This run uses the IHP SG13G2 PDK with a modified .lib file. The gates' delay, capacitance and power values were changed, so the results differ from those of the original IHP SG13G2. The other PDK files (.lef, .gds, wire RC) are unchanged.

### src/rtl/config_register_bank_pkg.sv
// Shared types and defaults for the configuration register bank.
// Holds the FSM state encoding, default constants and width helpers.
package config_pkg;

  localparam logic [1:0] ST_IDLE   = 2'd0;
  localparam logic [1:0] ST_WAIT   = 2'd1;
  localparam logic [1:0] ST_COMMIT = 2'd2;
  localparam logic [1:0] ST_LOCK   = 2'd3;

  typedef enum logic [1:0] {
    S_IDLE   = ST_IDLE,
    S_WAIT   = ST_WAIT,
    S_COMMIT = ST_COMMIT,
    S_LOCK   = ST_LOCK
  } state_t;

  localparam int unsigned DEF_DATA_W      = 7;
  localparam int unsigned DEF_KEY_W       = 8;
  localparam logic [7:0]  DEF_KEY         = 8'hC0;
  localparam int unsigned DEF_CH          = 4;
  localparam int unsigned DEF_MAX_FAIL    = 3;
  localparam int unsigned DEF_LOCK_CYCLES = 16;

  // inputData MSB picks the target register: 0 = P, 1 = Q
  function automatic int unsigned sel_bit(input int unsigned data_w);
    return data_w;
  endfunction

  function automatic int unsigned chan_w(input int unsigned ch);
    return (ch > 1) ? $clog2(ch) : 1;
  endfunction

endpackage

### src/rtl/config_register_bank_if.sv
// Operator-side bus of the configuration register bank.
interface config_register_bank_if
  import config_pkg::*;
#(
  parameter int unsigned DATA_W = DEF_DATA_W,
  parameter int unsigned KEY_W  = DEF_KEY_W,
  parameter int unsigned CH     = DEF_CH
);
  localparam int unsigned CHW = chan_w(CH);

  logic                 request;
  logic                 confirm;
  logic [KEY_W-1:0]     key;
  logic [CHW-1:0]       channel;
  logic [DATA_W:0]      inputData;
  logic [CH*DATA_W-1:0] dataP;
  logic [CH*DATA_W-1:0] dataQ;
  logic                 busy;
  logic                 ack;
  logic                 err;
  logic                 locked;

  modport master (
    output request, confirm, key, channel, inputData,
    input  dataP, dataQ, busy, ack, err, locked
  );

  modport slave (
    input  request, confirm, key, channel, inputData,
    output dataP, dataQ, busy, ack, err, locked
  );

endinterface

### src/rtl/config_register_bank_lockout.sv
// Consecutive bad-key counter and lockout timer.
module config_lockout #(
  parameter int unsigned MAX_FAIL    = 3,
  parameter int unsigned LOCK_CYCLES = 16
) (
  input  logic clock,
  input  logic reset,
  input  logic bad_key,
  input  logic clear,
  output logic locked,
  output logic lock_done
);
  localparam int unsigned FW = (MAX_FAIL > 1) ? $clog2(MAX_FAIL) : 1;
  localparam int unsigned TW = (LOCK_CYCLES > 1) ? $clog2(LOCK_CYCLES) : 1;

  logic [FW-1:0] fails;
  logic [TW-1:0] timer;
  logic          locked_q;

  always_ff @(posedge clock) begin
    if (reset) begin
      fails    <= '0;
      timer    <= '0;
      locked_q <= 1'b0;
    end else if (locked_q) begin
      if (timer == '0) begin
        locked_q <= 1'b0;
        fails    <= '0;
      end else begin
        timer <= timer - 1'b1;
      end
    end else if (clear) begin
      fails <= '0;
    end else if (bad_key) begin
      // timer counts down LOCK_CYCLES-1..0, giving LOCK_CYCLES locked cycles
      if (fails == FW'(MAX_FAIL - 1)) begin
        locked_q <= 1'b1;
        timer    <= TW'(LOCK_CYCLES - 1);
        fails    <= '0;
      end else begin
        fails <= fails + 1'b1;
      end
    end
  end

  assign locked    = locked_q;
  assign lock_done = locked_q && (timer == '0);

endmodule

### src/rtl/config_register_bank.sv
// Multi-channel P/Q threshold bank behind a key-authenticated request/confirm handshake.
// Optional CONFIG_RANGE_CHECK_EN rejects writes that would leave P > Q on a channel.
module config_register_bank
  import config_pkg::*;
#(
  parameter int unsigned       DATA_W      = DEF_DATA_W,
  parameter int unsigned       KEY_W       = DEF_KEY_W,
  parameter logic [KEY_W-1:0]  KEY         = KEY_W'(DEF_KEY),
  parameter int unsigned       CH          = DEF_CH,
  parameter int unsigned       MAX_FAIL    = DEF_MAX_FAIL,
  parameter int unsigned       LOCK_CYCLES = DEF_LOCK_CYCLES
) (
  input logic                   clock,
  input logic                   reset,
  config_register_bank_if.slave bus
);
  localparam int unsigned CHW = chan_w(CH);
  localparam int unsigned SEL = sel_bit(DATA_W);

  state_t               state;
  logic                 armed;
  logic [CHW-1:0]       ch_q;
  logic [DATA_W:0]      din_q;
  logic [CH*DATA_W-1:0] p_q;
  logic [CH*DATA_W-1:0] q_q;
  logic                 ack_q;
  logic                 err_q;
  logic                 lk_locked;
  logic                 lk_done;
  logic                 start;
  logic                 key_ok;
  logic                 bad_key;
  logic                 clr_fail;
  logic                 ch_ok;
  logic                 reject;
  logic [DATA_W-1:0]    val;
`ifdef CONFIG_RANGE_CHECK_EN
  logic [DATA_W-1:0]    p_cur;
  logic [DATA_W-1:0]    q_cur;
`endif

  config_lockout #(
    .MAX_FAIL    (MAX_FAIL),
    .LOCK_CYCLES (LOCK_CYCLES)
  ) u_lockout (
    .clock     (clock),
    .reset     (reset),
    .bad_key   (bad_key),
    .clear     (clr_fail),
    .locked    (lk_locked),
    .lock_done (lk_done)
  );

  always_comb begin
    start    = (state == S_IDLE) && !lk_locked && bus.request && armed;
    key_ok   = (bus.key == KEY);
    bad_key  = start && !key_ok;
    clr_fail = start && key_ok;
    ch_ok    = (32'(ch_q) < CH);
    val      = din_q[DATA_W-1:0];
    reject   = !ch_ok;
`ifdef CONFIG_RANGE_CHECK_EN
    p_cur = '0;
    q_cur = '0;
    if (ch_ok) begin
      p_cur = p_q[ch_q*DATA_W +: DATA_W];
      q_cur = q_q[ch_q*DATA_W +: DATA_W];
      reject = din_q[SEL] ? (p_cur > val) : (val > q_cur);
    end
`endif
  end

  always_ff @(posedge clock) begin
    if (reset) begin
      state <= S_IDLE;
      armed <= 1'b1;
      ch_q  <= '0;
      din_q <= '0;
      p_q   <= '0;
      q_q   <= '1;
      ack_q <= 1'b0;
      err_q <= 1'b0;
    end else begin
      ack_q <= 1'b0;
      err_q <= 1'b0;
      if (state != S_LOCK && !lk_locked && !bus.request)
        armed <= 1'b1;
      case (state)
        S_IDLE: begin
          // lockout asserts one cycle before the FSM reaches LOCK; inputs are gated meanwhile
          if (lk_locked) begin
            state <= lk_done ? S_IDLE : S_LOCK;
          end else if (start) begin
            armed <= 1'b0;
            if (key_ok) state <= S_WAIT;
            else        err_q <= 1'b1;
          end
        end
        S_WAIT: begin
          if (!bus.request) begin
            state <= S_IDLE;
          end else if (bus.confirm) begin
            ch_q  <= bus.channel;
            din_q <= bus.inputData;
            state <= S_COMMIT;
          end
        end
        S_COMMIT: begin
          state <= S_IDLE;
          if (reject) begin
            err_q <= 1'b1;
          end else begin
            ack_q <= 1'b1;
            if (din_q[SEL]) q_q[ch_q*DATA_W +: DATA_W] <= val;
            else            p_q[ch_q*DATA_W +: DATA_W] <= val;
          end
        end
        S_LOCK:  if (lk_done) state <= S_IDLE;
        default: state <= S_IDLE;
      endcase
    end
  end

  assign bus.dataP  = p_q;
  assign bus.dataQ  = q_q;
  assign bus.busy   = (state == S_WAIT) || (state == S_COMMIT);
  assign bus.ack    = ack_q;
  assign bus.err    = err_q;
  assign bus.locked = lk_locked;

endmodule

### src/flat_wrapper.sv
// flat-port wrapper written by rule: the top's interface ports become plain ports
module config_register_bank_flat import config_pkg::*;
#(
  parameter int unsigned       DATA_W      = DEF_DATA_W,
  parameter int unsigned       KEY_W       = DEF_KEY_W,
  parameter logic [KEY_W-1:0]  KEY         = KEY_W'(DEF_KEY),
  parameter int unsigned       CH          = DEF_CH,
  parameter int unsigned       MAX_FAIL    = DEF_MAX_FAIL,
  parameter int unsigned       LOCK_CYCLES = DEF_LOCK_CYCLES
)
  (clock, reset, bus_request, bus_confirm, bus_key, bus_channel, bus_inputData, bus_dataP, bus_dataQ, bus_busy, bus_ack, bus_err, bus_locked);
  config_register_bank_if #(.DATA_W(DATA_W), .KEY_W(KEY_W), .CH(CH)) bus_i ();
  input logic clock;
  input logic reset;
  input wire logic [$bits(bus_i.request)-1:0] bus_request;
  input wire logic [$bits(bus_i.confirm)-1:0] bus_confirm;
  input wire logic [$bits(bus_i.key)-1:0] bus_key;
  input wire logic [$bits(bus_i.channel)-1:0] bus_channel;
  input wire logic [$bits(bus_i.inputData)-1:0] bus_inputData;
  output wire logic [$bits(bus_i.dataP)-1:0] bus_dataP;
  output wire logic [$bits(bus_i.dataQ)-1:0] bus_dataQ;
  output wire logic [$bits(bus_i.busy)-1:0] bus_busy;
  output wire logic [$bits(bus_i.ack)-1:0] bus_ack;
  output wire logic [$bits(bus_i.err)-1:0] bus_err;
  output wire logic [$bits(bus_i.locked)-1:0] bus_locked;
  assign bus_i.request = bus_request;
  assign bus_i.confirm = bus_confirm;
  assign bus_i.key = bus_key;
  assign bus_i.channel = bus_channel;
  assign bus_i.inputData = bus_inputData;
  assign bus_dataP = bus_i.dataP;
  assign bus_dataQ = bus_i.dataQ;
  assign bus_busy = bus_i.busy;
  assign bus_ack = bus_i.ack;
  assign bus_err = bus_i.err;
  assign bus_locked = bus_i.locked;
  config_register_bank #(.DATA_W(DATA_W), .KEY_W(KEY_W), .KEY(KEY), .CH(CH), .MAX_FAIL(MAX_FAIL), .LOCK_CYCLES(LOCK_CYCLES)) u_core (.clock(clock), .reset(reset), .bus(bus_i));
endmodule
### config.mk
export PLATFORM = ihp-sg13g2
export DESIGN_NAME = config_register_bank_flat
export DESIGN_NICKNAME = d
export VERILOG_FILES = /design/src/rtl/config_register_bank_pkg.sv /design/src/rtl/config_register_bank_if.sv /design/src/rtl/config_register_bank_lockout.sv /design/src/rtl/config_register_bank.sv /design/src/flat_wrapper.sv
export SDC_FILE = /design/constraint.sdc
export NUM_CORES = 1
export LEC_CHECK = 0
export BUFFER_PORTS_ARGS = -buffer_cell sg13g2_buf_2
export CAP_MARGIN = 25
export CORE_AREA = 18 18 148 151
export DETAILED_ROUTE_END_ITERATION = 10
export DIE_AREA = 0 0 166 169
export LIB_FILES = /design/modified/sg13g2_stdcell_typ_1p20V_25C.lib
export REMOVE_ABC_BUFFERS = 1
export SLEW_MARGIN = 20
export SYNTH_ARGS = -nofsm -noshare
export SYNTH_HDL_FRONTEND = slang
export SYNTH_SLANG_ARGS = --single-unit
### constraint.sdc
create_clock -name clock -period 3.2 [get_ports clock]
set_clock_uncertainty 0.05 [all_clocks]
set_input_delay 0.64 -clock clock [delete_from_list [all_inputs] [get_ports clock]]
set_output_delay 0.64 -clock clock [all_outputs]
set_load 0.005 [all_outputs]
### ihp-sg13g2_excerpts/config.mk
# Excerpt of ihp-sg13g2/config.mk
# A value set with ?= is a default, which the design's own settings replace.
export DONT_USE_CELLS += \
sg13g2_lgcp_1 \
sg13g2_sighold \
sg13g2_slgcp_1 \
sg13g2_dfrbp_2
export IO_PLACER_V ?= Metal2
export IO_PLACER_H ?= Metal3
export MIN_ROUTING_LAYER    ?= Metal2
export MAX_ROUTING_LAYER    ?= Metal5
### ihp-sg13g2_excerpts/tech.lef
# Excerpt of ihp-sg13g2/lef/sg13g2_tech.lef
LAYER Metal2
  TYPE ROUTING ;
  DIRECTION VERTICAL ;
  PITCH 0.48 ;
  WIDTH 0.20 ;
END Metal2
LAYER Metal3
  TYPE ROUTING ;
  DIRECTION HORIZONTAL ;
  PITCH 0.42 ;
  WIDTH 0.20 ;
END Metal3
LAYER Metal4
  TYPE ROUTING ;
  DIRECTION VERTICAL ;
  PITCH 0.48 ;
  WIDTH 0.20 ;
END Metal4
LAYER Metal5
  TYPE ROUTING ;
  DIRECTION HORIZONTAL ;
  PITCH 0.42 ;
  WIDTH 0.20 ;
END Metal5
# Excerpt of ihp-sg13g2/lef/sg13g2_stdcell.lef
SITE CoreSite
  CLASS CORE ;
  SIZE 0.48 BY 3.78 ;
END CoreSite
### ihp-sg13g2_excerpts/setRC.tcl
# Excerpt of ihp-sg13g2/setRC.tcl
# Resistance in kohm and capacitance in pF, per um of wire. Final timing uses extracted values instead.
set_layer_rc -layer Metal2 -resistance 2.53519E-03 -capacitance 1.69121E-04
set_layer_rc -layer Metal3 -resistance 1.54329E-03 -capacitance 1.82832E-04
set_layer_rc -layer Metal4 -resistance 6.31424E-04 -capacitance 1.66454E-04
set_layer_rc -layer Metal5 -resistance 6.84051E-04 -capacitance 8.57431E-05
set_wire_rc -signal -resistance 2.07259E-03 -capacitance 1.73072E-04
set_wire_rc -clock -resistance 2.48603E-03 -capacitance 1.44812E-04
### ihp-sg13g2_excerpts/modified/cells.lib
/* Modified .lib (not the original IHP SG13G2 values) */
/* An excerpt, not the whole library; the values are the modified ones that the flow read. It holds,
   for a selection of cell families, the type with the most total area after synthesis (run 1). Some
   cells of the worst setup path after synthesis (run 1) are included. Delay tables are given for
   some arcs of that path, cut to the rows and columns near its slews and loads. Of an arc's
   conditions, only those that set its delay on the path are kept. Further tables are examples, with
   their first few index points only. Other cells, attributes and tables are omitted. */
/* /design/modified/sg13g2_stdcell_typ_1p20V_25C.lib (modified) */
library (sg13g2_stdcell_typ_1p20V_25C) {
  delay_model : table_lookup;
  capacitive_load_unit (1,pf);
  leakage_power_unit : "1pW";
  time_unit : "1ns";
  voltage_unit : "1V";
  nom_voltage : 1.2;
  power_lut_template (POWER_7x7ds1) {
    variable_1 : input_transition_time;
    variable_2 : total_output_net_capacitance;
  }
  lu_table_template (TIMING_DELAY_7x7ds1) {
    variable_1 : input_net_transition;
    variable_2 : total_output_net_capacitance;
  }
  power_lut_template (passive_POWER_7x1ds1) {
    variable_1 : input_transition_time;
  }
  cell (sg13g2_a21oi_1) {
    area : 9.072;
    cell_leakage_power : 49.2251;
    pin (Y) {
      direction : "output";
      function : "!((A1*A2)+B1)";
      max_capacitance : 0.3;
      internal_power () {
        related_pin : "B1";
        rise_power (POWER_7x7ds1) {
          index_1 ("0.0186, 0.0966, 0.174");
          index_2 ("0.001, 0.0234");
          values ( \
            "0.00121263, 0.00145457", \
            "0.00118049, 0.00132001", \
            "0.00126376, 0.00127861" \
          );
        }
      }
    }
    pin (A1) {
      direction : "input";
      capacitance : 0.00346601;
    }
    pin (A2) {
      direction : "input";
      capacitance : 0.00350691;
    }
    pin (B1) {
      direction : "input";
      capacitance : 0.00331003;
    }
  }
  cell (sg13g2_a221oi_1) {
    area : 14.5152;
    pin (Y) {
      direction : "output";
      function : "!((A1*A2)+(B1*B2)+C1)";
      max_capacitance : 0.3;
      timing () {
        related_pin : "B2";
        timing_sense : negative_unate;
        timing_type : combinational;
        when : "(A1 * !A2 * B1 * !C1)";
        cell_fall (TIMING_DELAY_7x7ds1) {
          index_1 ("0.0966, 0.174, 0.3294");
          index_2 ("0.001, 0.0234, 0.039");
          values ( \
            "0.0728062, 0.165729, 0.224785", \
            "0.0913868, 0.195401, 0.256672", \
            "0.11773, 0.244547, 0.31282" \
          );
        }
      }
    }
    pin (A1) {
      direction : "input";
      capacitance : 0.00341153;
    }
    pin (A2) {
      direction : "input";
      capacitance : 0.00345284;
    }
    pin (B1) {
      direction : "input";
      capacitance : 0.00336321;
    }
    pin (B2) {
      direction : "input";
      capacitance : 0.00347368;
    }
    pin (C1) {
      direction : "input";
      capacitance : 0.00328429;
    }
  }
  cell (sg13g2_and2_1) {
    area : 9.072;
    cell_leakage_power : 77.0616;
    pin (X) {
      direction : "output";
      function : "(A*B)";
      max_capacitance : 0.3;
      timing () {
        related_pin : "A";
        timing_sense : positive_unate;
        timing_type : combinational;
        cell_fall (TIMING_DELAY_7x7ds1) {
          index_1 ("0.0966, 0.174");
          index_2 ("0.001, 0.0234");
          values ( \
            "0.125013, 0.204676", \
            "0.154086, 0.235976" \
          );
        }
      }
    }
    pin (A) {
      direction : "input";
      capacitance : 0.00264426;
    }
    pin (B) {
      direction : "input";
      capacitance : 0.00263756;
    }
  }
  cell (sg13g2_and4_1) {
    area : 14.5152;
    pin (X) {
      direction : "output";
      function : "(A*B*C*D)";
      max_capacitance : 0.3;
      timing () {
        related_pin : "C";
        timing_sense : positive_unate;
        timing_type : combinational;
        cell_rise (TIMING_DELAY_7x7ds1) {
          index_1 ("0.174, 0.3294");
          index_2 ("0.001, 0.0234, 0.039");
          values ( \
            "0.25793, 0.375596, 0.438927", \
            "0.305148, 0.427204, 0.491026" \
          );
        }
      }
    }
    pin (A) {
      direction : "input";
      capacitance : 0.00246456;
    }
    pin (B) {
      direction : "input";
      capacitance : 0.00259562;
    }
    pin (C) {
      direction : "input";
      capacitance : 0.00259084;
    }
    pin (D) {
      direction : "input";
      capacitance : 0.00259912;
    }
  }
  cell (sg13g2_buf_1) {
    area : 7.2576;
    cell_leakage_power : 60.6744;
    pin (X) {
      direction : "output";
      function : "A";
      max_capacitance : 0.3;
      timing () {
        related_pin : "A";
        timing_sense : positive_unate;
        timing_type : combinational;
        cell_rise (TIMING_DELAY_7x7ds1) {
          index_1 ("0.0186, 0.0966, 0.174");
          index_2 ("0.001, 0.0234, 0.039");
          values ( \
            "0.0641142, 0.148756, 0.204969", \
            "0.107037, 0.192504, 0.248809", \
            "0.133887, 0.220305, 0.276502" \
          );
        }
      }
    }
    pin (A) {
      direction : "input";
      capacitance : 0.00215022;
    }
  }
  cell (sg13g2_dfrbpq_1) {
    area : 48.9888;
    cell_leakage_power : 290.994;
    pin (Q) {
      direction : "output";
      function : "IQ";
      max_capacitance : 0.3;
      timing () {
        related_pin : "CLK";
        timing_sense : non_unate;
        timing_type : rising_edge;
        cell_rise (TIMING_DELAY_7x7ds1) {
          index_1 ("0.0186, 0.0966, 0.174");
          index_2 ("0.001, 0.0234, 0.039");
          values ( \
            "0.251662, 0.356705, 0.426444", \
            "0.312152, 0.41812, 0.488046", \
            "0.353479, 0.459253, 0.52916" \
          );
        }
      }
    }
    pin (CLK) {
      direction : "input";
      capacitance : 0.0034621;
      internal_power () {
        rise_power (passive_POWER_7x1ds1) {
          index_1 ("0.0186, 0.0966");
          values ( \
            "0.00629668, 0.00607648" \
          );
        }
      }
    }
    pin (D) {
      direction : "input";
      capacitance : 0.00177452;
    }
    pin (RESET_B) {
      direction : "input";
      capacitance : 0.00635832;
    }
    ff (IQ,IQN) {
      clear : "RESET_B'";
      clocked_on : "CLK";
      next_state : "D";
    }
  }
  cell (sg13g2_inv_1) {
    area : 5.4432;
    cell_leakage_power : 39.692;
    pin (Y) {
      direction : "output";
      function : "!(A)";
      max_capacitance : 0.3;
      timing () {
        related_pin : "A";
        timing_sense : negative_unate;
        timing_type : combinational;
        cell_rise (TIMING_DELAY_7x7ds1) {
          index_1 ("0.0186, 0.0966");
          index_2 ("0.001, 0.0234");
          values ( \
            "0.034343, 0.141778", \
            "0.0665218, 0.212723" \
          );
        }
      }
    }
    pin (A) {
      direction : "input";
      capacitance : 0.00395708;
    }
  }
  cell (sg13g2_mux2_1) {
    area : 18.144;
    cell_leakage_power : 130.56;
    pin (X) {
      direction : "output";
      function : "(!S*A0)+(S*A1)";
      max_capacitance : 0.3;
      timing () {
        related_pin : "A0";
        timing_sense : positive_unate;
        timing_type : combinational;
        cell_rise (TIMING_DELAY_7x7ds1) {
          index_1 ("0.0186, 0.0966, 0.174");
          index_2 ("0.001, 0.0234, 0.039");
          values ( \
            "0.119754, 0.2268, 0.294086", \
            "0.173586, 0.281136, 0.348568", \
            "0.210218, 0.319122, 0.386771" \
          );
        }
      }
      internal_power () {
        related_pin : "S";
        rise_power (POWER_7x7ds1) {
          index_1 ("0.0186, 0.0966, 0.174");
          index_2 ("0.001, 0.0234, 0.039");
          values ( \
            "0.00862293, 0.0089845, 0.00901063", \
            "0.00853616, 0.00887939, 0.00893487", \
            "0.00850652, 0.00878249, 0.00884101" \
          );
        }
      }
    }
    pin (A0) {
      direction : "input";
      capacitance : 0.00264152;
    }
    pin (A1) {
      direction : "input";
      capacitance : 0.00274038;
    }
    pin (S) {
      direction : "input";
      capacitance : 0.00479779;
    }
  }
  cell (sg13g2_nand2_1) {
    area : 7.2576;
    cell_leakage_power : 34.9356;
    pin (Y) {
      direction : "output";
      function : "!(A*B)";
      max_capacitance : 0.3;
      timing () {
        related_pin : "A";
        timing_sense : negative_unate;
        timing_type : combinational;
        cell_rise (TIMING_DELAY_7x7ds1) {
          index_1 ("0.0186, 0.0966, 0.174");
          index_2 ("0.001, 0.0234");
          values ( \
            "0.0243083, 0.0929405", \
            "0.046765, 0.138579", \
            "0.0579719, 0.17474" \
          );
        }
      }
    }
    pin (A) {
      direction : "input";
      capacitance : 0.00320338;
    }
    pin (B) {
      direction : "input";
      capacitance : 0.00330571;
    }
  }
  cell (sg13g2_nor3_2) {
    area : 16.3296;
    cell_leakage_power : 141.14;
    pin (Y) {
      direction : "output";
      function : "!(A+B+C)";
      max_capacitance : 0.6;
    }
    pin (A) {
      direction : "input";
      capacitance : 0.00599008;
    }
    pin (B) {
      direction : "input";
      capacitance : 0.00598187;
    }
    pin (C) {
      direction : "input";
      capacitance : 0.00579472;
    }
  }
  cell (sg13g2_nor4_1) {
    area : 10.8864;
    pin (Y) {
      direction : "output";
      function : "!(A+B+C+D)";
      max_capacitance : 0.3;
      timing () {
        related_pin : "A";
        timing_sense : negative_unate;
        timing_type : combinational;
        cell_rise (TIMING_DELAY_7x7ds1) {
          index_1 ("0.0186, 0.0966, 0.174");
          index_2 ("0.001, 0.0234");
          values ( \
            "0.190027, 0.627467", \
            "0.231504, 0.670224", \
            "0.25914, 0.70189" \
          );
        }
      }
    }
    pin (A) {
      direction : "input";
      capacitance : 0.00310622;
    }
    pin (B) {
      direction : "input";
      capacitance : 0.00312312;
    }
    pin (C) {
      direction : "input";
      capacitance : 0.00309122;
    }
    pin (D) {
      direction : "input";
      capacitance : 0.00294589;
    }
  }
  cell (sg13g2_o21ai_1) {
    area : 9.072;
    cell_leakage_power : 50.656;
    pin (Y) {
      direction : "output";
      function : "!((A1+A2)*B1)";
      max_capacitance : 0.3;
      timing () {
        related_pin : "A1";
        timing_sense : negative_unate;
        timing_type : combinational;
        cell_rise (TIMING_DELAY_7x7ds1) {
          index_1 ("0.0186, 0.0966, 0.174");
          index_2 ("0.001, 0.0234, 0.039");
          values ( \
            "0.0915729, 0.306369, 0.453448", \
            "0.130627, 0.350764, 0.498231", \
            "0.156021, 0.388758, 0.536765" \
          );
        }
      }
    }
    pin (A1) {
      direction : "input";
      capacitance : 0.00431558;
    }
    pin (A2) {
      direction : "input";
      capacitance : 0.00427597;
    }
    pin (B1) {
      direction : "input";
      capacitance : 0.00410833;
    }
  }
  cell (sg13g2_or2_1) {
    area : 9.072;
    cell_leakage_power : 48.2559;
    pin (X) {
      direction : "output";
      function : "(A+B)";
      max_capacitance : 0.3;
      timing () {
        related_pin : "A";
        timing_sense : positive_unate;
        timing_type : combinational;
        cell_rise (TIMING_DELAY_7x7ds1) {
          index_1 ("0.0186, 0.0966, 0.174");
          index_2 ("0.001, 0.0234");
          values ( \
            "0.057494, 0.124788", \
            "0.095401, 0.163229", \
            "0.119847, 0.188561" \
          );
        }
      }
    }
    pin (A) {
      direction : "input";
      capacitance : 0.00338219;
    }
    pin (B) {
      direction : "input";
      capacitance : 0.00314705;
    }
  }
  cell (sg13g2_tiehi) {
    area : 7.2576;
    cell_leakage_power : 34.8397;
    pin (L_HI) {
      direction : "output";
      function : "1";
    }
  }
  cell (sg13g2_xor2_1) {
    area : 14.5152;
    cell_leakage_power : 114.587;
    pin (X) {
      direction : "output";
      function : "(A^B)";
      max_capacitance : 0.3;
      timing () {
        related_pin : "A";
        timing_sense : non_unate;
        timing_type : combinational;
        cell_rise (TIMING_DELAY_7x7ds1) {
          index_1 ("0.0186, 0.0966, 0.174");
          index_2 ("0.001, 0.0234");
          values ( \
            "0.0528536, 0.1716", \
            "0.0786056, 0.20139", \
            "0.094365, 0.226467" \
          );
        }
      }
    }
    pin (A) {
      direction : "input";
      capacitance : 0.00580272;
    }
    pin (B) {
      direction : "input";
      capacitance : 0.00518697;
    }
  }
}
(results with the modified .lib)
### Word-level counts from Yosys, hierarchy flattened

Cells that the tools add are included.

* bits in registers: 78
* output and inout bits: 60
* logic and storage cells: 88

* add/subtract/negate cells: 3
* $mul: 1
* eq/ne operators: 13
* shift operators: 2
* mux-type cells: 31
* bitwise gates (word level): 3
* reduce and logical (&&, ||, !) cells: 24

Operators by type and width (number)
* 28-bit bitwise mux: 2
* 5-bit negation with 34-bit output: 1
* 7-bit by 34-bit variable shift with 28-bit output (first input constant): 1
* 7-bit by 34-bit indexed part select with 28-bit output: 1
* 2-bit two-way mux: 12
* 4-bit two-way mux: 5
* 1-bit two-way mux: 11
* 8-bit == test (second input constant): 1
* 1-bit logical AND: 8
* 2-bit one-hot mux with 4 select lines: 1
* 4-bit AND reduction: 2
* 2-bit == test (second input constant): 3
* 2-bit != test (second input constant): 3
* 3-bit by 2-bit != test with 1-bit output (second input constant): 2
* 2-bit AND reduction: 3
* 2-bit by 3-bit multiplier with 5-bit output (second input constant): 1
* 4-bit logical NOT: 1
* 2-bit by 1-bit != test with 1-bit output (second input constant): 2
* 2-bit nonzero test: 2
* 4-bit OR reduction: 1
* 4-bit by 1-bit subtractor with 4-bit output (second input constant): 1
* 1-bit logical NOT: 3
* 3-bit != test (second input constant): 1
* 1-bit inverter: 3
* other kinds (6): 6

### Longest topological paths before layout

Gate-level depths: netlist (run 1).

* depth in word-level cells: 8
* gate-level depth with buffers: 6
* gate-level depth less buffers: 4

### By module

Synthesis (run 1) repeated with hierarchy kept, for this count alone.

* cell total of the unflattened synthesis: 359
* area, all modules: 6702.3 µm²

Modules (own cells, without submodules)
* config_register_bank: instances 1, cells an instance 314, area an instance 5978.4 µm², sequential area each 3478.2 µm²
* config_lockout: instances 1, cells an instance 45, area an instance 723.9 µm², sequential area each 342.9 µm²

### Least setup slack after synthesis (run 1)

OpenSTA, ideal clock, no wires.

* path type: input to register
* from: input bus_key[4]
* to: register u_core.u_lockout.locked_q, in the netlist u_core.u_lockout.locked
* setup time: 0.195 ns
* arrival: 1.522 ns
* data required time: 2.955 ns
* path slack: 1.434 ns
* stages: 4
* path buffers: 0
* cell sequence: nor4_1 > and4_1 > a221oi_1 > and2_1

* cells in the longest elaborated chain, start to end: 6
* elaborated cells between the ends (all ways): 7
* classes of those cells: eq/ne: 1; mux: 3; reduce/logical: 3

Ends and longest elaborated chain
* start, declared: line flat_wrapper.sv:17 `input wire logic [$bits(bus_i.key)-1:0] bus_key;`
* 8-bit == test *: line config_register_bank.sv:56 `key_ok = (bus.key == KEY);`
* 1-bit logical NOT: line config_register_bank.sv:57 `bad_key = start && !key_ok;`
* 1-bit logical AND: line config_register_bank.sv:57
* 1-bit two-way mux: line config_register_bank_lockout.sv:34 `end else if (bad_key) begin`
* 1-bit two-way mux *: line config_register_bank_lockout.sv:32 `end else if (clear) begin`
* 1-bit two-way mux *: line config_register_bank_lockout.sv:25 `end else if (locked_q) begin`
* end signal, assigned: line config_register_bank_lockout.sv:24 `locked_q <= 1'b0;`
* end signal, assigned: line config_register_bank_lockout.sv:27 `locked_q <= 1'b0;`
* end signal, assigned: line config_register_bank_lockout.sv:37 `locked_q <= 1'b1;`
* end, declared: line config_register_bank_lockout.sv:18 `logic locked_q;`

Every way passes the cells marked *; elsewhere a longest branch is shown, timed or not.
A chain may end at the register's enable or synchronous reset.

### Final worst setup path (run 1)

* from: register u_core.state[1]
* to: register u_core.q_q[2], in the netlist u_core.bus.dataQ[2]

* cells in the longest elaborated chain, start to end: 2

Ends and longest elaborated chain
* start, declared: line config_register_bank.sv:20 `state_t state;`
* start signal, assigned: line config_register_bank.sv:92 `state <= lk_done ? S_IDLE : S_LOCK;`
* 2-bit == test: line config_register_bank.sv:88 `case (state)`
* 2-bit AND reduction (no line)
* end signal, assigned by index: line config_register_bank.sv:114 `if (din_q[SEL]) q_q[ch_q*DATA_W +: DATA_W] <= val;`
* end, declared: line config_register_bank.sv:25 `logic [CH*DATA_W-1:0] q_q;`

Every way passes these cells.

### The excerpt's cells in the synthesized netlist (run 1)

Instances and area
* dfrbpq_1: number 78, area of all instances 3821.1 µm²
* mux2_1: number 28, area of all instances 508.0 µm²
* a21oi_1: number 46, area of all instances 417.3 µm²
* nand2_1: number 52, area of all instances 377.4 µm²
* or2_1: number 29, area of all instances 263.1 µm²
* o21ai_1: number 12, area of all instances 108.9 µm²
* buf_1: number 13, area of all instances 94.3 µm²
* nor3_2: number 4, area of all instances 65.3 µm²
* a221oi_1: number 2, area of all instances 29.0 µm²
* and2_1: number 3, area of all instances 27.2 µm²
* inv_1: number 5, area of all instances 27.2 µm²
* nor4_1: number 2, area of all instances 21.8 µm²
* and4_1: number 1, area of all instances 14.5 µm²
* xor2_1: number 1, area of all instances 14.5 µm²
* tiehi: number 1, area of all instances 7.3 µm²
* other types (19): number 73, area of all instances 772.9 µm²
* total: number 350, area of all instances 6569.9 µm²

### Cell delays on the worst setup path before layout (run 1)

OpenSTA, ideal clock, no wires.

* path type: input to register
* input arrival: 0.6400 ns

Arcs
* nor4_1: arc A to Y, edges fall to rise, input slew 0.0000 ns, fanout 2, load 0.0061 pF, cell delay 0.2800 ns
* and4_1: arc C to X, edges rise to rise, input slew 0.2675 ns, fanout 4, load 0.0135 pF, cell delay 0.3534 ns
* a221oi_1: arc B2 to Y, edges rise to fall, input slew 0.1137 ns, fanout 3, load 0.0089 pF, cell delay 0.1106 ns
* and2_1: arc A to X, edges fall to fall, input slew 0.1226 ns, fanout 1, load 0.0018 pF, cell delay 0.1376 ns

* arrival: 1.5216 ns
* data required time: 2.9553 ns
* path slack: 1.4337 ns

(results with the modified .lib)
==> results of run 1 <==
-- synthesized netlist by cell type, types with 2 or more instances --
cell | n | area share [%]
or4_1 | 3 | 0.66
nor3_2 | 4 | 0.99
nand4_1 | 2 | 0.33
o21ai_1 | 12 | 1.7
mux2_1 | 28 | 7.7
nor3_1 | 4 | 0.55
nand3b_1 | 2 | 0.39
and2_1 | 3 | 0.41
nor2_2 | 3 | 0.50
a221oi_1 | 2 | 0.44
a21oi_1 | 46 | 6.4
nor4_1 | 2 | 0.33
nand3_1 | 4 | 0.55
dfrbpq_1 | 78 | 58
or2_1 | 29 | 4.0
nor2b_1 | 2 | 0.28
nand2b_1 | 27 | 3.7
buf_1 | 13 | 1.4
nor2_1 | 7 | 0.77
a21o_1 | 2 | 0.39
buf_2 | 9 | 1.2
inv_1 | 5 | 0.41
nand2_1 | 52 | 5.7
-- worst max-delay path: cells and delay by family, from the launching register on --
| family | cells | cell delay, ns |
|---|---|---|
| and+or+nand+nor | 3 | 0.90 |
| DFF | 1 | 0.45 |
| muxes | 1 | 0.42 |
-- cell usage in the layout, fill, tap and decap left out, types with 2 or more instances in the layout --
| master | synthesis | routed |
|---|---|---|
| nor4_1 | 2 | 2 |
| nor3_1 | 4 | 4 |
| or4_1 | 3 | 3 |
| or2_1 | 29 | 29 |
| a221oi_1 | 2 | 2 |
| buf_2 | 9 | 81 |
| nor2_2 | 3 | 3 |
| nand4_1 | 2 | 2 |
| nand2b_1 | 27 | 27 |
| o21ai_1 | 12 | 12 |
| nand3b_1 | 2 | 2 |
| nand2_1 | 52 | 52 |
| buf_1 | 13 | 27 |
| tiehi | 1 | 78 |
| inv_1 | 5 | 5 |
| nand3_1 | 4 | 4 |
| buf_4 | 1 | 3 |
| buf_8 | 1 | 16 |
| nor2_1 | 7 | 7 |
| mux2_1 | 28 | 28 |
| nor2b_1 | 2 | 2 |
| dfrbpq_1 | 78 | 78 |
| a21oi_1 | 46 | 46 |
| a21o_1 | 2 | 2 |
| and2_1 | 3 | 3 |
| nor3_2 | 4 | 4 |
-- power by group --
| group | switching, uW | internal [uW] |
|---|---|---|
| combinational | 38.1 | 15.3 |
| sequential | 5.33 | 724 |
| clock | 268 | 346 |
| total | 312 | 1090 |
-- cells by family after synthesis --
family	synth area share (%)
AO/OA/AOI/OAI	8.84
XOR/XNOR	0.221
buffers and inverters	4.36
flip-flops	58.2
multiplexers	7.73
other	0.110
AND/OR/NAND/NOR	20.6
-- worst min path at each step --
stage / slack [ns] / from / endpoint
6_report: 0.36 / bus_inputData[7] / u_core.din_q[7]$_SDFFE_PP0P_
2_1_floorplan: 0.37 / u_core.bus.dataP[0]$_SDFFE_PP0P_ / u_core.bus.dataP[0]$_SDFFE_PP0P_
4_1_cts: 0.35 / bus_inputData[7] / u_core.din_q[7]$_SDFFE_PP0P_
3_3_place_gp: 0.37 / u_core.din_q[1]$_SDFFE_PP0P_ / u_core.din_q[1]$_SDFFE_PP0P_
3_5_place_dp: 0.38 / u_core.din_q[2]$_SDFFE_PP0P_ / u_core.din_q[2]$_SDFFE_PP0P_
5_1_grt: 0.32 / bus_inputData[2] / u_core.din_q[2]$_SDFFE_PP0P_
-- layout make-up --
type	instances	area [sq um]	share of cell area, %
Clock buffer	19	421	5.12
Sequential cell	78	3820	46.5
Inverter	5	27.2	0.331
Tie cell	78	566	6.89
Timing Repair Buffer	108	931	11.3
Multi-Input combinational cell	241	2450	29.9
-- routing by layer --
layer	track usage (%)	up-vias	share of wire, %	routed length, um
Metal3	10.7	7	48	6000
Metal2	15.0	1171	52	6570
Metal5	0	-	0	0
Metal1	-	1514	-	-
Metal4	0	0	0.22	28
-- state kept, by name, summed over array words and instances (netlist names) --
register,count
u_core.armed,1
u_core.u_lockout.timer,4
u_core.bus.dataP,28
u_core.bus.err,1
u_core.bus.dataQ,28
u_core.din_q,8
u_core.bus.ack,1
u_core.ch_q,2
u_core.state,2
u_core.u_lockout.fails,2
u_core.u_lockout.locked,1
-- per-stage QoR --
stage / instances / power [uW] / util, %
detailed placement: 510 / 792 / 46.8
global placement: 510 / 791 / 46.8
finish: 529 / 1400 / 49.4
CTS: 529 / 1410 / 49.4
floorplan: 402 / 764 / -
global route: 529 / 1460 / 49.4
==> impl_metrics.csv, run 1 <==
group,metric,value,unit
clock_network,post_cts_resized,0,
critical_path,timing.rr.start,"u_core.state[1]$_SDFFE_PP0P_",
critical_path,worstPathCellList,"nand2b_2, nor3_2, mux2_1, or2_1",
critical_path,cp-end-kind,"flop",
logic_synthesis,syn-cell-area,6570,sq um
cells_and_area,fin_area,8220,sq um
sta,setup_viol,0,
placed_design,dp_hpwl,9870,um
clock_network,hold_buffers,0,
route,drt_pass1_iterations,4,
clock_network,cts_buffer_depth,2,
critical_path,critPathMaxFanout,8,
outcome,outcome,"finished, violations left",
logic_synthesis,postSynthAreaPerCell,18.8,sq um
floorplan,rows,34,
cells_and_area,drive_above_1_share,20.8,%
outcome,violations,"fanout limit",
sta,clock.fmax,0.500,GHz
logic_synthesis,yosysSeqAreaShare,58.2,%
clock_network,numCtsBuffers,17,
route,avgViaCountPerCell,5.09,
min_path,hold_path_class,"in2reg",
cells_and_area,num-fill-cells,985,
logic_synthesis,ys_ff_latch,78,
sta,period_share,62.5,%
clock_network,clk_pin_slew,0.05,ns
sta,rsz0062_at_grt,"no",
route,ant_nets,0,
clock_network,post-cts-setup-buffers,0,
global_routing,track_usage,6.31,%
sta,finalHoldViolations,0,
critical_path,critPathLaunchType,"flop",
clock_network,cts.sinks,78,
floorplan,dieWidth,166,um
floorplan,ioPinCount,82,
route,routedWlPerCell,23.8,um
route,drc,0,
critical_path,arrival,2.21,ns
clock_network,clock_latency,0.44,ns
critical_path,reg2reg_slack,1.20,ns
placed_design,gp_congestion,0.548,
job,maxCapViolCount,0,
power_and_ir_drop,leakagePower,0.333,uW
power_and_ir_drop,power.density,170,nW/um^2
global_routing,grt_pass1_wl,19700,um
clock_network,cts_tree,"built",
sta,setup_tns,0,ns
min_path,hold_depth,3,
cells_and_area,diodes,0,
critical_path,crit_end,"u_core.bus.dataQ[2]$_SDFFE_PP1P_",
route,drtIter0Drc,94,
route,drt_wl_total,12600,um
floorplan,start_util,39.4,%
sta,worst_pin_slew,0.579,ns
placed_design,port_buffers,81,
power_and_ir_drop,peakVddDrop,2280,uV
critical_path,crit_slowest_cell,"nor3_2",
global_routing,grt_overflow,0,
global_routing,grt_max_degree,17,
placed_design,dp_slack,1.19,ns
global_routing,grt_antenna_before_repair,0,
cells_and_area,nets,551,
route,vias,2692,
critical_path,r2r-end,"u_core.bus.dataQ[2]$_SDFFE_PP1P_",
cells_and_area,synthToLayoutAreaGrowth,25.1,%
placed_design,postPlaceCellArea,7800,sq um
sta,hold_ws,0.358,ns
floorplan,dieArea,28100,sq um
logic_synthesis,synthFlopType,"dfrbpq_1",
critical_path,required,3.41,ns
global_routing,grt_pass1_vias,2913,
logic_synthesis,syn_inst,350,
logic_synthesis,synth.distinct_cells,34,
critical_path,startpoint,"u_core.state[1]$_SDFFE_PP0P_",
critical_path,critPathMaxStageDelay,0.57,ns
sta,drv_fanout,1,
sta,fin_ws,1.20,ns
clock_network,htreeDepth,4,
sta,post-route-min-period,2.00,ns
critical_path,ff2ff_path_depth,4,
floorplan,die-height,169,um
critical_path,critical_path_class,"reg2reg",
floorplan,coreArea,16700,sq um
sta,drv_slew,0,
sta,relSlewSlack,76.9,%
logic_synthesis,ys_warn_count,1,
clock_network,root_buffer,"buf_4",
floorplan,tap_cells,0,
Power figures use the tool's default switching activity.
==> run 2: changes to the inputs <==
==> constraint.sdc (replaced) <==
create_clock -name clock -period 2.05 [get_ports clock]
set_clock_uncertainty 0.05 [all_clocks]
set_input_delay 0.41 -clock clock [delete_from_list [all_inputs] [get_ports clock]]
set_output_delay 0.41 -clock clock [all_outputs]
set_load 0.005 [all_outputs]
(results with the modified .lib)
==> run 2 against run 1 <==
Effect of this change: the run still ends with fanout limit unresolved; largest cell class unchanged; highest routed layer unchanged; via count rose by 2.7%; clock power rose by 58%; worst setup slack got worse by 1.0 ns; flip-flop and latch count did not move; cell count rose by 1.5%; hold slack got worse by 0.22 ns; critical path type unchanged.
==> impl_metrics.csv, run 2 (same netlist as run 1, synthesis figures left out) <==
group,metric,value,unit
outcome,outcome,"finished, violations left",
outcome,violations,"fanout limit",
cells_and_area,fin_area,8320,sq um
clock_network,cts_buffer_depth,2,
cells_and_area,drive_above_1_share,21.6,%
cells_and_area,nets,559,
sta,rsz0062_at_grt,"no",
job,maxCapViolCount,0,
route,drc,0,
route,drt_pass1_iterations,4,
route,metal3WireLength,6140,um
cells_and_area,multi_input_area,2450,sq um
min_path,hold_path_class,"in2reg",
min_path,hold_end,"u_core.ch_q[1]$_SDFFE_PP0P_",
global_routing,track_usage,6.52,%
route,vias,2765,
critical_path,required,2.26,ns
sta,finalHoldViolations,0,
floorplan,start_util,39.4,%
route,drtIter0Drc,101,
cells_and_area,num-fill-cells,973,
floorplan,die-height,169,um
cells_and_area,synthToLayoutAreaGrowth,26.6,%
sta,drv_slew,0,
route,drt_wl_total,13000,um
clock_network,post_cts_resized,0,
sta,setup_tns,0,ns
cells_and_area,layout_commonest_cell,"buf_2",
sta,relSlewSlack,80.6,%
cells_and_area,layout_common_cells,"85 x buf_2, 78 x dfrbpq_1, 78 x tiehi",
clock_network,post-cts-setup-buffers,0,
sta,drv_fanout,1,
global_routing,grt_overflow,0,
placed_design,dp_hpwl,10100,um
clock_network,root_buffer,"buf_4",
sta,post-route-min-period,1.86,ns
min_path,worstHoldStart,"bus_channel[1]",
cells_and_area,diodes,0,
placed_design,postPlaceCellArea,7900,sq um
global_routing,grt_pass1_wl,20300,um
floorplan,dieWidth,166,um
cells_and_area,final_cells,537,
clock_network,cts.sinks,78,
clock_network,clk_pin_slew,0.05,ns
cells_and_area,final-seq-area,3820,sq um
sta,worst_pin_slew,0.487,ns
route,metal4_wirelength,146,um
sta,fin_ws,0.194,ns
global_routing,grt_max_degree,17,
route,avgViaCountPerCell,5.15,
critical_path,critPathMaxFanout,7,
route,routed.top_layer,"Metal4",
clock_network,cts_tree,"built",
power_and_ir_drop,leakagePower,0.331,uW
power_and_ir_drop,power.density,264,nW/um^2
floorplan,rows,34,
sta,setup_viol,0,
route,ant_nets,0,
critical_path,reg2reg_slack,0.19,ns
critical_path,ff2ff_path_depth,4,
floorplan,ioPinCount,82,
placed_design,dp_slack,0.228,ns
global_routing,grt_pass1_vias,2984,
critical_path,critPathLaunchType,"flop",
critical_path,timing.rr.start,"u_core.ch_q[0]$_SDFFE_PP0P_",
power_and_ir_drop,peakVddDrop,5270,uV
floorplan,coreArea,16700,sq um
global_routing,grt_antenna_before_repair,0,
critical_path,critical_path_class,"reg2reg",
floorplan,dieArea,28100,sq um
cells_and_area,post-route-util,49.9,%
clock_network,clock_latency,0.44,ns
placed_design,dp.cells,518,
clock_network,numCtsBuffers,17,
critical_path,r2r-end,"u_core.bus.dataQ[12]$_SDFFE_PP1P_",
min_path,hold_depth,3,
clock_network,hold_buffers,0,
placed_design,port_buffers,81,
critical_path,cp-end-kind,"flop",
sta,period_share,90.5,%
floorplan,tap_cells,0,
critical_path,arrival,2.06,ns
clock_network,htreeDepth,4,
placed_design,gp_congestion,0.556,
sta,clock.fmax,0.539,GHz
route,routedWlPerCell,24.2,um
route,metal2_length,6720,um
-- run 2: worst max path at each step --
stage	startpoint	end	slack (ns)	cells past startpoint
2_1_floorplan	u_core.ch_q[0]$_SDFFE_PP0P_	u_core.bus.dataQ[10]$_SDFFE_PP1P_	0.04	4
5_1_grt	u_core.state[1]$_SDFFE_PP0P_	u_core.bus.dataQ[9]$_SDFFE_PP1P_	0.04	4
3_5_place_dp	u_core.state[1]$_SDFFE_PP0P_	u_core.bus.dataQ[6]$_SDFFE_PP1P_	0.23	5
3_3_place_gp	u_core.state[1]$_SDFFE_PP0P_	u_core.bus.dataQ[10]$_SDFFE_PP1P_	0.29	4
6_report	u_core.ch_q[0]$_SDFFE_PP0P_	u_core.bus.dataQ[12]$_SDFFE_PP1P_	0.19	4
4_1_cts	u_core.state[1]$_SDFFE_PP0P_	u_core.bus.dataQ[12]$_SDFFE_PP1P_	0.19	4
-- run 2: through the flow --
step / power, uW / hold WS (ns)
finish: 2200 / 0.133
global placement: 1240 / 0.379
global route: 2310 / 0.0920
floorplan: 1190 / 0.369
detailed placement: 1240 / 0.383
CTS: 2210 / 0.114
-- run 2: final cells by class --
type	instances	area share, %
Tie cell	78	6.80
Timing Repair Buffer	116	12.4
Inverter	5	0.327
Sequential cell	78	45.9
Multi-Input combinational cell	241	29.5
Clock buffer	19	5.06
-- run 2: per-layer routing --
layer,GRT usage (%),vias to the layer above
Metal3,10.7,22
Metal5,0,-
Metal4,0.0986,0
Metal1,-,1530
Metal2,16.0,1213
-- run 2: worst max-delay path, cell delays in order (launching register included) --
cell,delay [ns]
dfrbpq_1,0.45
nand3b_1,0.27
nor2_2,0.41
mux2_1,0.37
or2_1,0.12
-- run 2: power breakdown --
part / switching [uW] / internal (uW)
logic: 59.6 / 25.9
clock network: 433 / 541
registers: 8.96 / 1130
total: 502 / 1700
